**src/rtl/timer_pkg.sv**
```systemverilog
// Shared constants and helpers for the BCD timer display.
//   SEG_0..SEG_9 / SEG_BLANK : active-low 7-segment patterns, bit 6 = a .. bit 0 = g
//   AN_OFF                    : all anodes released (common-anode, active-low)
//   BCD_MAX                   : largest legal BCD digit
//   seg_decode()              : BCD digit to segment pattern, non-BCD codes go blank
//   bcd_sat()                 : clamps a nibble to 0..9
package timer_pkg;

  localparam logic [6:0] SEG_0     = 7'h01;
  localparam logic [6:0] SEG_1     = 7'h4F;
  localparam logic [6:0] SEG_2     = 7'h12;
  localparam logic [6:0] SEG_3     = 7'h06;
  localparam logic [6:0] SEG_4     = 7'h4C;
  localparam logic [6:0] SEG_5     = 7'h24;
  localparam logic [6:0] SEG_6     = 7'h20;
  localparam logic [6:0] SEG_7     = 7'h0F;
  localparam logic [6:0] SEG_8     = 7'h00;
  localparam logic [6:0] SEG_9     = 7'h04;
  localparam logic [6:0] SEG_BLANK = 7'h7F;

  localparam logic [7:0] AN_OFF  = 8'hFF;
  localparam logic [3:0] BCD_MAX = 4'd9;

  function automatic logic [6:0] seg_decode(input logic [3:0] d);
    case (d)
      4'd0:    return SEG_0;
      4'd1:    return SEG_1;
      4'd2:    return SEG_2;
      4'd3:    return SEG_3;
      4'd4:    return SEG_4;
      4'd5:    return SEG_5;
      4'd6:    return SEG_6;
      4'd7:    return SEG_7;
      4'd8:    return SEG_8;
      4'd9:    return SEG_9;
      default: return SEG_BLANK;
    endcase
  endfunction

  function automatic logic [3:0] bcd_sat(input logic [3:0] d);
    return (d > BCD_MAX) ? BCD_MAX : d;
  endfunction

endpackage

```
**src/rtl/bcd_timer_display_if.sv**
```systemverilog
// Board-side bundle of the BCD timer display.
//   master : drives en, up_down, load, load_val; observes count, wrap, seg, an
//   slave  : the timer itself
//   en        1 = prescaler runs
//   up_down   1 = count up, 0 = count down
//   load      synchronous load strobe, load_val nibble i = digit i
//   count     current BCD count, wrap one-cycle wrap-around pulse
//   seg / an  active-low segment and anode drives
interface bcd_timer_display_if #(
  parameter int DIGITS = 4
);
  logic                  en;
  logic                  up_down;
  logic                  load;
  logic [4*DIGITS-1:0]   load_val;
  logic [4*DIGITS-1:0]   count;
  logic                  wrap;
  logic [6:0]            seg;
  logic [7:0]            an;

  modport master (
    output en, up_down, load, load_val,
    input  count, wrap, seg, an
  );

  modport slave (
    input  en, up_down, load, load_val,
    output count, wrap, seg, an
  );
endinterface

```
**src/rtl/bcd_digit.sv**
```systemverilog
// One BCD digit of the timer chain.
//   clk, reset  clock and asynchronous active-low reset
//   load        take load_nib (clamped to 9), overrides stepping
//   load_nib    digit load value
//   step        count-step strobe from the prescaler
//   up_down     1 = increment, 0 = decrement
//   cin         carry (up) / borrow (down) from all lower digits
//   digit       current value
//   cout        carry/borrow into the next digit
module bcd_digit
  import timer_pkg::*;
(
  input  logic       clk,
  input  logic       reset,
  input  logic       load,
  input  logic [3:0] load_nib,
  input  logic       step,
  input  logic       up_down,
  input  logic       cin,
  output logic [3:0] digit,
  output logic       cout
);

  // Ripple passes through only when this digit is about to roll over.
  assign cout = cin & (up_down ? (digit == BCD_MAX) : (digit == 4'd0));

  always_ff @(posedge clk or negedge reset) begin
    if (!reset) begin
      digit <= 4'd0;
    end else if (load) begin
      digit <= bcd_sat(load_nib);
    end else if (step && cin) begin
      if (up_down) digit <= (digit == BCD_MAX) ? 4'd0 : digit + 4'd1;
      else         digit <= (digit == 4'd0) ? BCD_MAX : digit - 4'd1;
    end
  end

endmodule

```
**src/rtl/bcd_timer_display.sv**
```systemverilog
// N-digit BCD up/down timer with tick prescaler and multiplexed
// 7-segment driver for an 8-digit common-anode display.
//   clk    system clock, rising edge
//   reset  asynchronous, active-low
//   bus    bcd_timer_display_if.slave (en, up_down, load, load_val,
//          count, wrap, seg, an)
// Optional build macro LEADING_ZERO_BLANK_EN: blanks zero digits that
// have only zeros above them (digit 0 is always shown).
module bcd_timer_display
  import timer_pkg::*;
#(
  parameter int DIGITS    = 4,
  parameter int TICK_DIV  = 25000000,
  parameter int SCAN_BITS = 18
) (
  input  logic                 clk,
  input  logic                 reset,
  bcd_timer_display_if.slave   bus
);

  if (DIGITS < 1 || DIGITS > 8) begin : g_bad_digits
    $error("bcd_timer_display: DIGITS must be in 1..8");
  end
  if (TICK_DIV < 2) begin : g_bad_div
    $error("bcd_timer_display: TICK_DIV must be >= 2");
  end
  if (SCAN_BITS < 3) begin : g_bad_scan
    $error("bcd_timer_display: SCAN_BITS must be >= 3");
  end

  localparam int             PW         = $clog2(TICK_DIV);
  localparam logic [PW-1:0]  PRESC_LAST = PW'(TICK_DIV - 1);

  logic [PW-1:0]        presc;
  logic                 step;
  logic [DIGITS:0]      carry;
  logic [3:0]           digit [DIGITS];
  logic [4*DIGITS-1:0]  count_flat;
  logic                 wrap_q;
  logic [SCAN_BITS-1:0] scan_p0;
  logic [2:0]           slot_p0;
  logic [3:0]           sel_digit;
  logic                 sel_blank;
  logic [6:0]           seg_p1;
  logic [7:0]           an_p1;

  // Load wins over a coincident tick, so the tick is suppressed here.
  assign step     = bus.en & ~bus.load & (presc == PRESC_LAST);
  assign carry[0] = 1'b1;

  always_ff @(posedge clk or negedge reset) begin
    if (!reset)           presc <= '0;
    else if (bus.load)    presc <= '0;
    else if (bus.en)      presc <= (presc == PRESC_LAST) ? '0 : presc + PW'(1);
  end

  for (genvar g = 0; g < DIGITS; g++) begin : g_digit
    bcd_digit u_digit (
      .clk      (clk),
      .reset    (reset),
      .load     (bus.load),
      .load_nib (bus.load_val[4*g +: 4]),
      .step     (step),
      .up_down  (bus.up_down),
      .cin      (carry[g]),
      .digit    (digit[g]),
      .cout     (carry[g+1])
    );
    assign count_flat[4*g +: 4] = digit[g];
  end

  // A carry out of the top digit on a step edge is exactly a wrap-around.
  always_ff @(posedge clk or negedge reset) begin
    if (!reset) wrap_q <= 1'b0;
    else        wrap_q <= step & carry[DIGITS];
  end

  // Stage p0: free-running scan counter, slot from its top three bits
  always_ff @(posedge clk or negedge reset) begin
    if (!reset) scan_p0 <= '0;
    else        scan_p0 <= scan_p0 + SCAN_BITS'(1);
  end

  assign slot_p0 = scan_p0[SCAN_BITS-1 -: 3];

  always_comb begin
    sel_digit = 4'd0;
    for (int i = 0; i < DIGITS; i++) begin
      if (slot_p0 == 3'(i)) sel_digit = digit[i];
    end
  end

`ifdef LEADING_ZERO_BLANK_EN
  logic [DIGITS-1:0] lead_zero;
  logic              above_zero;

  // Walk from the top digit down; a digit is a leading zero while every
  // digit above it is also zero. Digit 0 is excluded so "0" stays visible.
  always_comb begin
    above_zero = 1'b1;
    lead_zero  = '0;
    for (int i = DIGITS - 1; i >= 0; i--) begin
      above_zero   = above_zero & (digit[i] == 4'd0);
      lead_zero[i] = above_zero & (i != 0);
    end
  end

  always_comb begin
    sel_blank = 1'b0;
    for (int i = 0; i < DIGITS; i++) begin
      if (slot_p0 == 3'(i)) sel_blank = lead_zero[i];
    end
  end
`else
  assign sel_blank = 1'b0;
`endif

  // Stage p1: registered anode/segment drive, one clock behind the scan
  always_ff @(posedge clk or negedge reset) begin
    if (!reset) begin
      an_p1  <= AN_OFF;
      seg_p1 <= SEG_BLANK;
    end else if (int'(slot_p0) < DIGITS) begin
      an_p1  <= ~(8'b1 << slot_p0);
      seg_p1 <= sel_blank ? SEG_BLANK : seg_decode(sel_digit);
    end else begin
      an_p1  <= AN_OFF;
      seg_p1 <= SEG_BLANK;
    end
  end

  assign bus.count = count_flat;
  assign bus.wrap  = wrap_q;
  assign bus.seg   = seg_p1;
  assign bus.an    = an_p1;

endmodule

```
**src/flat_wrapper.sv**
```systemverilog
// flat-port wrapper written by rule: the top's interface ports become plain ports
module bcd_timer_display_flat import timer_pkg::*;
#(
  parameter int DIGITS    = 4,
  parameter int TICK_DIV  = 25000000,
  parameter int SCAN_BITS = 18
)
  (clk, reset, bus_en, bus_up_down, bus_load, bus_load_val, bus_count, bus_wrap, bus_seg, bus_an);
  bcd_timer_display_if #(.DIGITS(DIGITS)) bus_i ();
  input  logic clk;
  input  logic reset;
  input wire logic [$bits(bus_i.en)-1:0] bus_en;
  input wire logic [$bits(bus_i.up_down)-1:0] bus_up_down;
  input wire logic [$bits(bus_i.load)-1:0] bus_load;
  input wire logic [$bits(bus_i.load_val)-1:0] bus_load_val;
  output wire logic [$bits(bus_i.count)-1:0] bus_count;
  output wire logic [$bits(bus_i.wrap)-1:0] bus_wrap;
  output wire logic [$bits(bus_i.seg)-1:0] bus_seg;
  output wire logic [$bits(bus_i.an)-1:0] bus_an;
  assign bus_i.en = bus_en;
  assign bus_i.up_down = bus_up_down;
  assign bus_i.load = bus_load;
  assign bus_i.load_val = bus_load_val;
  assign bus_count = bus_i.count;
  assign bus_wrap = bus_i.wrap;
  assign bus_seg = bus_i.seg;
  assign bus_an = bus_i.an;
  bcd_timer_display #(.DIGITS(DIGITS), .TICK_DIV(TICK_DIV), .SCAN_BITS(SCAN_BITS)) u_core (.clk(clk), .reset(reset), .bus(bus_i));
endmodule
```
**config.mk**
```make
export PLATFORM = ihp-sg13g2
export DESIGN_NAME = bcd_timer_display_flat
export DESIGN_NICKNAME = d
export VERILOG_FILES = /design/src/rtl/timer_pkg.sv /design/src/rtl/bcd_timer_display_if.sv /design/src/rtl/bcd_digit.sv /design/src/rtl/bcd_timer_display.sv /design/src/flat_wrapper.sv
export SDC_FILE = /design/constraint.sdc
export NUM_CORES = 1
export LEC_CHECK = 0
export ABC_AREA = 1
export BUFFER_PORTS_ARGS = -buffer_cell sg13g2_buf_2
export CORE_AREA = 20 20 138 141
export CTS_BUF_LIST = sg13g2_buf_4 sg13g2_buf_8 sg13g2_buf_16
export CTS_CLUSTER_SIZE = 4
export DETAILED_ROUTE_END_ITERATION = 6
export DIE_AREA = 0 0 158 161
export GPL_ROUTABILITY_DRIVEN = 1
export MAX_ROUTING_LAYER = Metal4
export PLACE_DENSITY = 0.73
export SETUP_SLACK_MARGIN = 0.02
export SLEW_MARGIN = 30
export SYNTH_ARGS = -nofsm -noshare
export SYNTH_HDL_FRONTEND = slang
export SYNTH_SLANG_ARGS = --single-unit
```
**constraint.sdc**
```tcl
create_clock -name clk -period 1.42 [get_ports clk]
set_input_delay 0.284 -clock clk [delete_from_list [all_inputs] [get_ports clk]]
set_output_delay 0.284 -clock clk [all_outputs]
set_load 0.02 [all_outputs]
```
==> results.md, run 1 <==
* Detailed Routing Iterations Pass 1 at 5
* CP max FO at 3
* # fillers at 681
* Pwr/cell area at 675.0 mW/mm2
* Primary FF master, synth: dfrbpq_1
* Top post-synthesis cells by area: dfrbpq_1 (49%), o21ai_1 (6.5%), inv_1 (6.5%)
* Multiplexer share of the synthesized area at 1.027%
* CTS buffer count at 17
* Post-synth cell types at 25
* Clock sinks at 71
* Routed Antenna Nets at 0
* Setup Viol. Count Final at 1
* Routed via count at 3841
* Leak pwr at 344.8 nW
* Routed wire length at 14.82 mm
* Std cell rows at 31
* Sequential fraction of the synthesis area at 49.23%
* Htree depth at 4
* Simple-Gate Fraction of Synth Area at 25.40%
* WL per Instance at 22.09 um
* Status: finished, violations left
* Post-DP HPWL at 10.73 mm
* Max-cap violations at 0
* Min-Delay Path Class: primary input to asynchronous set/reset pin
* Avg Cell Area, Syn at 14.10 um2
* Period utilisation layout at 101.2%
* Worst clock skew at 0.01046 ns
* 1st-iter DRT viols at 229
* Fmax at 0.6962 GHz
* Synth Instances at 501
* Dpl cells at 617
* Grt ovf at 0
* Largest family of logic cells by synthesized area: simple AND/OR/NAND/NOR gates
* Min Clock Period, post-route at 1.436 ns
* Vias per cell at 5.724
* Most frequent cell after synthesis: inv_1
* PnR Total Power at 0.006225 W
* NumNets Final at 679
* Normalized max-slew margin at 86.76%
* Fin. max-slew vios at 0
* Largest vdd supply drop at 10410 uV
* # DRC at 0
* Failing checks: fanout limit, setup timing
* Yosys top cell by area: dfrbpq_1
* Buffer depth of the longest clock path at 2
* Share of layout cells above drive strength 1 at 19.82%
* Number of antenna violations at the first check in global routing at 0
* Die Ht at 161 um
* Total GRT Usage at 11.02%
* Worst setup margin at -0.01634 ns
* Post-synthesis compound-gate area fraction at 12.84%
* Synth warn at 1
* Kind of end point of the critical path: flip-flop
* Max-fanout violation count at 1
* Starting density of the core at 51.27%
* Cell Area, Synth at 0.007065 mm2
* Tapcells at 0
* Non-Filler Instances at 671
* Yosys top cell area share at 49.23%
* Slew @ Worst Pin at 0.3320 ns
* CORE AREA at 0.01378 mm2
* I/O Pins at 53
* Multi-input logic area at 0.003186 mm2
* Number of global-route vias before repair at 3807
* # diodes at 0
* #FFs+latches synth at 71
* Pin count of the biggest net entering global routing at 17
* XOR/XNOR Fraction of Synth Area at 3.287%
* Crit path DAT at 1.78 ns
* Crit start category: flip-flop
* Area Overhead vs Synth at 30.53%
* CTS tree: built
* Die width at 158 um
* Crit path kind: flip-flop to flip-flop
* Final hold vios at 0
* Commonest cells post-synth: inv_1 (84), dfrbpq_1 (71), nor2_1 (61)
* IO Port Bufs at 48
* Setup WS pre-CTS at -0.1475 ns
* Die area at 0.02544 mm2
* Clock root buffer: buf_4
* RSZ-0062 raised after global routing: yes
* Required @ worst endpoint at 1.77 ns
* FF+latch area at 0.003493 mm2
* First-pass GRT wire length at 23.53 mm
* Clock Latency Late Sink at 0.46 ns
* Clk pin slew, worst setup/hold paths at 0.04 ns
* Placer Congestion at 0.6351
## cell type report
| class | instances | area share (%) |
|---|---|---|
| clock buffer | 17 | 8.027 |
| clock inverter | 15 | 0.8853 |
| inverter | 84 | 5.017 |
| multi-input combinational | 329 | 34.55 |
| sequential | 71 | 37.87 |
| tie | 4 | 0.3148 |
| timing repair buffer | 151 | 13.34 |
## registers in the layout (all words and copies together) (netlist names)
signal                        count
u_core.scan_p0                   18
u_core.bus.an                     4
u_core.presc                     25
u_core.g_digit.u_digit.digit     16
u_core.bus.wrap                   1
u_core.bus.seg                    7
## report_power, final
group / internal, W / switching (W) / total (W)
clock network: 0.00175 / 0.000744 / 0.00250
registers: 0.00288 / 0.0000743 / 0.00295
logic: 0.000297 / 0.000480 / 0.000777
total: 0.00493 / 0.00130 / 0.00622
## critical path, cell delays in order (launching register included)
cell      delay [ns]
dfrbpq_2        0.19
nand2_2         0.06
nor3_2          0.11
nand4_1         0.10
buf_2           0.11
nor3_2          0.10
nand4_1         0.10
buf_2           0.11
nor3_2          0.10
buf_2           0.13
nand4_1         0.10
nand2_1         0.06
nand2_1         0.05
## layer usage
| metal | track usage (%) | part of all wire [%] | routed length [um] | up-vias |
|---|---|---|---|---|
| Metal1 | - | - | - | 2006 |
| Metal2 | 21.51 | 56 | 8260 | 1716 |
| Metal3 | 11.35 | 40 | 5905 | 119 |
| Metal4 | 0.1061 | 4.4 | 658 | 0 |
| Metal5 | - | 0 | 0 | - |
## placed cells by master (no fill, tap or decap), types with 2 or more instances in the layout
cell type	n
nand2b_1	7
nor4_2	3
nor2b_1	8
buf_16	16
nand2_1	43
nand4_1	6
nor3_2	13
nor2_1	55
nor2_2	6
nand2_2	10
nand3_1	19
nor2b_2	4
inv_1	96
tiehi	4
buf_1	85
dfrbpq_2	8
a22oi_1	10
and2_1	7
xor2_1	4
a21oi_1	34
inv_2	3
mux2_1	4
nand3b_1	8
buf_2	65
dfrbpq_1	63
nor4_1	2
o21ai_1	51
xnor2_1	12
nor3_1	19
## repair_timing
action | in CTS | in global routing
setup endpoints to repair | 28 | 46
hold buffers | 0 | 0
setup buffers | 8 | 15
pin swaps | 6 | 21
resized for setup | 18 | 34
cloned | 0 | 0
## per-stage QoR
stage               hold WS (ns)  setup TNS (ns)  cell area, um2  util (%)
CTS                      0.03216               0            8992     65.25
detailed placement        0.2757          -1.279            8007     58.10
global route             0.03034          -1.685            9223     66.93
global placement          0.2700         -0.1876            8007     58.10
finish                   0.04996        -0.01634            9223     66.93
floorplan                 0.2445         -0.3165            7089         -
## path summary, 6_finish.rpt
| path | startpoint | end | slack, ns | cells after the start |
|---|---|---|---|---|
| max | u_core.scan_p0[0]$_DFF_PN0_ | u_core.scan_p0[17]$_DFF_PN0_ | -0.02 | 12 |
| min | reset | u_core.bus.seg[3]$_DFF_PN1_ | 0.05 | 1 |
| max reg2reg | u_core.scan_p0[0]$_DFF_PN0_ | u_core.scan_p0[17]$_DFF_PN0_ | -0.02 | 12 |
| min reg2reg | u_core.scan_p0[2]$_DFF_PN0_ | u_core.scan_p0[2]$_DFF_PN0_ | 0.28 | 1 |
| max in group asynchronous | reset | u_core.presc[18]$_DFFE_PN0P_ | 0.96 | 3 |
| min in group clk | bus_load_val[7] | u_core.g_digit[1].u_digit.digit[3]$_DFFE_PN0P_ | 0.08 | 3 |
## cell families (layout without fill, tap and decap cells)
group / count (synthesis) / count (layout)
and+or+nand+nor: 212 / 212
buffers and inverters: 100 / 267
AOI/OAI and AO/OA: 97 / 97
DFF: 71 / 71
xor gates and xnor gates: 16 / 16
muxes: 4 / 4
other: 1 / 4
No activity file was read; power rests on OpenSTA's default activity.
==> run 2, diff against run 1 <==
Settings changed: CORE_AREA 20 20 138 141 to 24 24 142 145, DIE_AREA 0 0 158 161 to 0 0 166 169.
==> run 2 against run 1 <==
Effect of this change:
- the run still ends with fanout limit, setup timing unresolved
- total power barely moved
- global-route usage decreased by 0.86 points
- utilization rose by 0.76 points
- register-to-register slack got worse by 0.06 ns
- sequential power is essentially flat
- clock skew is 0.0039 ns lower
- via count increased by 0.44%
- final area is 1.1% higher
- flip-flop and latch count unchanged
- critical endpoint is now u_core.presc[20]$_DFFE_PN0P_
==> results.md, run 2 (synthesis gave the netlist of run 1 again) <==
* Status: finished, violations left
* Failing checks: fanout limit, setup timing
* Fmax at 0.6694 GHz
* Worst setup margin at -0.07386 ns
* First-pass GRT wire length at 24.00 mm
* WHS Endpoint: u_core.g_digit[1].u_digit.digit[3]$_DFFE_PN0P_
* Number of global-route vias before repair at 3879
* Period utilisation layout at 105.2%
* Fin. max-slew vios at 0
* Multi-input logic area at 0.003237 mm2
* WHS at 0.06918 ns
* Largest vdd supply drop at 14480 uV
* I/O Pins at 53
* # fillers at 686
* CP Cell Sequence: nand2_2 > nor2b_2 > nand4_1 > inv_1 > nand2_2 > nor2_2 > inv_2 > nor2b_2 > nand2_2 > buf_1 > nor3_2 > xnor2_1 > nor2_1
* Clock root buffer: buf_4
* Htree depth at 4
* Clock sinks at 71
* Max-cap violations at 0
* Kind of end point of the critical path: flip-flop
* Buf+Inv Stages, Crit Path at 3
* FF+latch area at 0.003485 mm2
* FF-to-FF Start: u_core.presc[0]$_DFFE_PN0P_
* Setup slack, reg-to-reg at -0.07 ns
* Top flop regs: u_core.presc: 25 flops, u_core.scan_p0: 18 flops, u_core.g_digit.u_digit.digit: 16 flops
* Crit path kind: flip-flop to flip-flop
* Grt ovf at 0
* RSZ-0062 raised after global routing: yes
* Detailed Routing Iterations Pass 1 at 5
* Register share of total power at 47.5%
* Pwr/cell area at 666.8 mW/mm2
* Clk pin slew, worst setup/hold paths at 0.04 ns
* CTS Hold Bufs at 0
* Post-DP HPWL at 10.92 mm
* Normalized max-slew margin at 87.01%
* Min Clock Period, post-route at 1.494 ns
* # diodes at 0
* Worst hold path cell count at 3
* WL per Instance at 22.63 um
* Final hold vios at 0
* NumNets Final at 685
* Switch Pwr at 0.001289 W
* Clock Latency Late Sink at 0.46 ns
* Placer Congestion at 0.5915
* Crit path max-delay cell type: dfrbpq_1
* Crit path DAT at 1.83 ns
* Die width at 166 um
* Max reg flops at 25
* Worst clock skew at 0.006594 ns
* Critical path's most frequent cell: nand2_2
* Tapcells at 0
* Post-DP Area at 0.007963 mm2
* Share of layout cells above drive strength 1 at 20.68%
* Slowest stage delay, CP at 0.19 ns
* Slew @ Worst Pin at 0.3257 ns
* Max-fanout violation count at 1
* Routed Antenna Nets at 0
* Delay-heaviest family, CP: simple AND/OR/NAND/NOR gates
* Area Overhead vs Synth at 32.02%
* CTS tree: built
* Die area at 0.02805 mm2
* Sw Share at 20.72%
* Reg2reg end: u_core.presc[20]$_DFFE_PN0P_
* Most frequent cells in the layout: inv_1 (94), buf_1 (94), dfrbpq_1 (67)
* Crit start category: flip-flop
* Setup TNS at -0.5553 ns
* IO Port Bufs at 48
* Setup Viol. Count Final at 11
* Reg2Reg Depth at 13
* Buffer depth of the longest clock path at 2
* # DRC at 0
* CP max FO at 3
* Number of antenna violations at the first check in global routing at 0
* CTS buffer count at 17
* 1st-iter DRT viols at 268
* Required @ worst endpoint at 1.76 ns
* Combinational share of power at 12.7%
* CORE AREA at 0.01378 mm2
* Post-route cell area at 0.009328 mm2
* Min-Delay Path Class: primary input to flip-flop
* Die Ht at 169 um
* Hold_sp: bus_load_val[7]
* Std cell rows at 31
* Fin util at 67.69%
* Total GRT Usage at 10.16%
* P_int at 0.004931 W
* Vias per cell at 5.699
* Clock Power Share at 39.8%
* Most flops, register: u_core.presc
* Routed via count at 3858
* Leak pwr at 338.7 nW
* Pin count of the biggest net entering global routing at 17
* Starting density of the core at 51.27%
* Routed wire length at 15.32 mm
-- run 2: changes by cell type in the layout (fill, tap and decap cells not counted), moves of 4 or more --
cell	change
dfrbpq_1	+4
dfrbpq_2	-4
nor2_2	+5
buf_2	-5
buf_1	+9
nor2_1	-5
-- run 2: worst max-delay path by stage --
stage / startpoint / endpoint / slack, ns / cells past startpoint
2_1_floorplan: u_core.scan_p0[1]$_DFF_PN0_ / u_core.scan_p0[17]$_DFF_PN0_ / -0.13 / 9
3_3_place_gp: u_core.presc[0]$_DFFE_PN0P_ / u_core.g_digit[3].u_digit.digit[3]$_DFFE_PN0P_ / -0.05 / 10
3_5_place_dp: u_core.presc[0]$_DFFE_PN0P_ / u_core.g_digit[3].u_digit.digit[3]$_DFFE_PN0P_ / -0.20 / 10
4_1_cts: u_core.presc[0]$_DFFE_PN0P_ / u_core.g_digit[3].u_digit.digit[3]$_DFFE_PN0P_ / -0.02 / 11
5_1_grt: u_core.presc[0]$_DFFE_PN0P_ / u_core.presc[24]$_DFFE_PN0P_ / -0.19 / 14
6_report: u_core.presc[0]$_DFFE_PN0P_ / u_core.presc[20]$_DFFE_PN0P_ / -0.07 / 13
-- run 2: area by class of cell --
type / instances / share of cell area [%]
Multi-Input combinational cell: 329 / 34.70
Tie cell: 4 / 0.3112
Inverter: 84 / 4.999
Sequential cell: 71 / 37.37
Timing Repair Buffer: 157 / 13.81
Clock inverter: 15 / 0.8753
Clock buffer: 17 / 7.936
-- run 2: worst min-delay path, cell delays in order --
cell and delay (ns):
buf_2 0.08, a21oi_1 0.08, o21ai_1 0.04
-- run 2: repair_timing --
action,4_1_cts,5_1_grt
endpoints found under the setup margin,32,52
hold endpoints to repair,0,0
gates resized for setup,13,52
setup buffers,20,24
pin swaps,5,23
-- run 2: stage by stage --
stage	cells	total power [W]	setup slack (ns)
after global routing	677	0.006448	-0.1940
final	677	0.006220	-0.07386
after floorplan	504	0.003419	-0.1252
after detailed placement	611	0.003730	-0.2037
after global placement	611	0.003705	-0.04625
after CTS	663	0.006223	-0.02216
-- run 2: per-layer routing --
metal   routed length, um  share of wire (%)  vias to the layer above  global-route usage [%]
Metal1                  -                  -                     2025                       -
Metal2               8410                 55                     1693                   19.79
Metal3               6076                 40                      140                   10.56
Metal4                836                5.5                        0                       0
Metal5                  0                  0                        -                       -
-- run 2: power by group through the flow --
stage | sequential (W) | combinational [W] | clock, W
after floorplan | 0.00301 | 0.000411 | 0
after global placement | 0.00298 | 0.000730 | 0
after detailed placement | 0.00298 | 0.000750 | 0
after CTS | 0.00295 | 0.000761 | 0.00251
after global routing | 0.00297 | 0.000876 | 0.00260
final | 0.00295 | 0.000789 | 0.00248
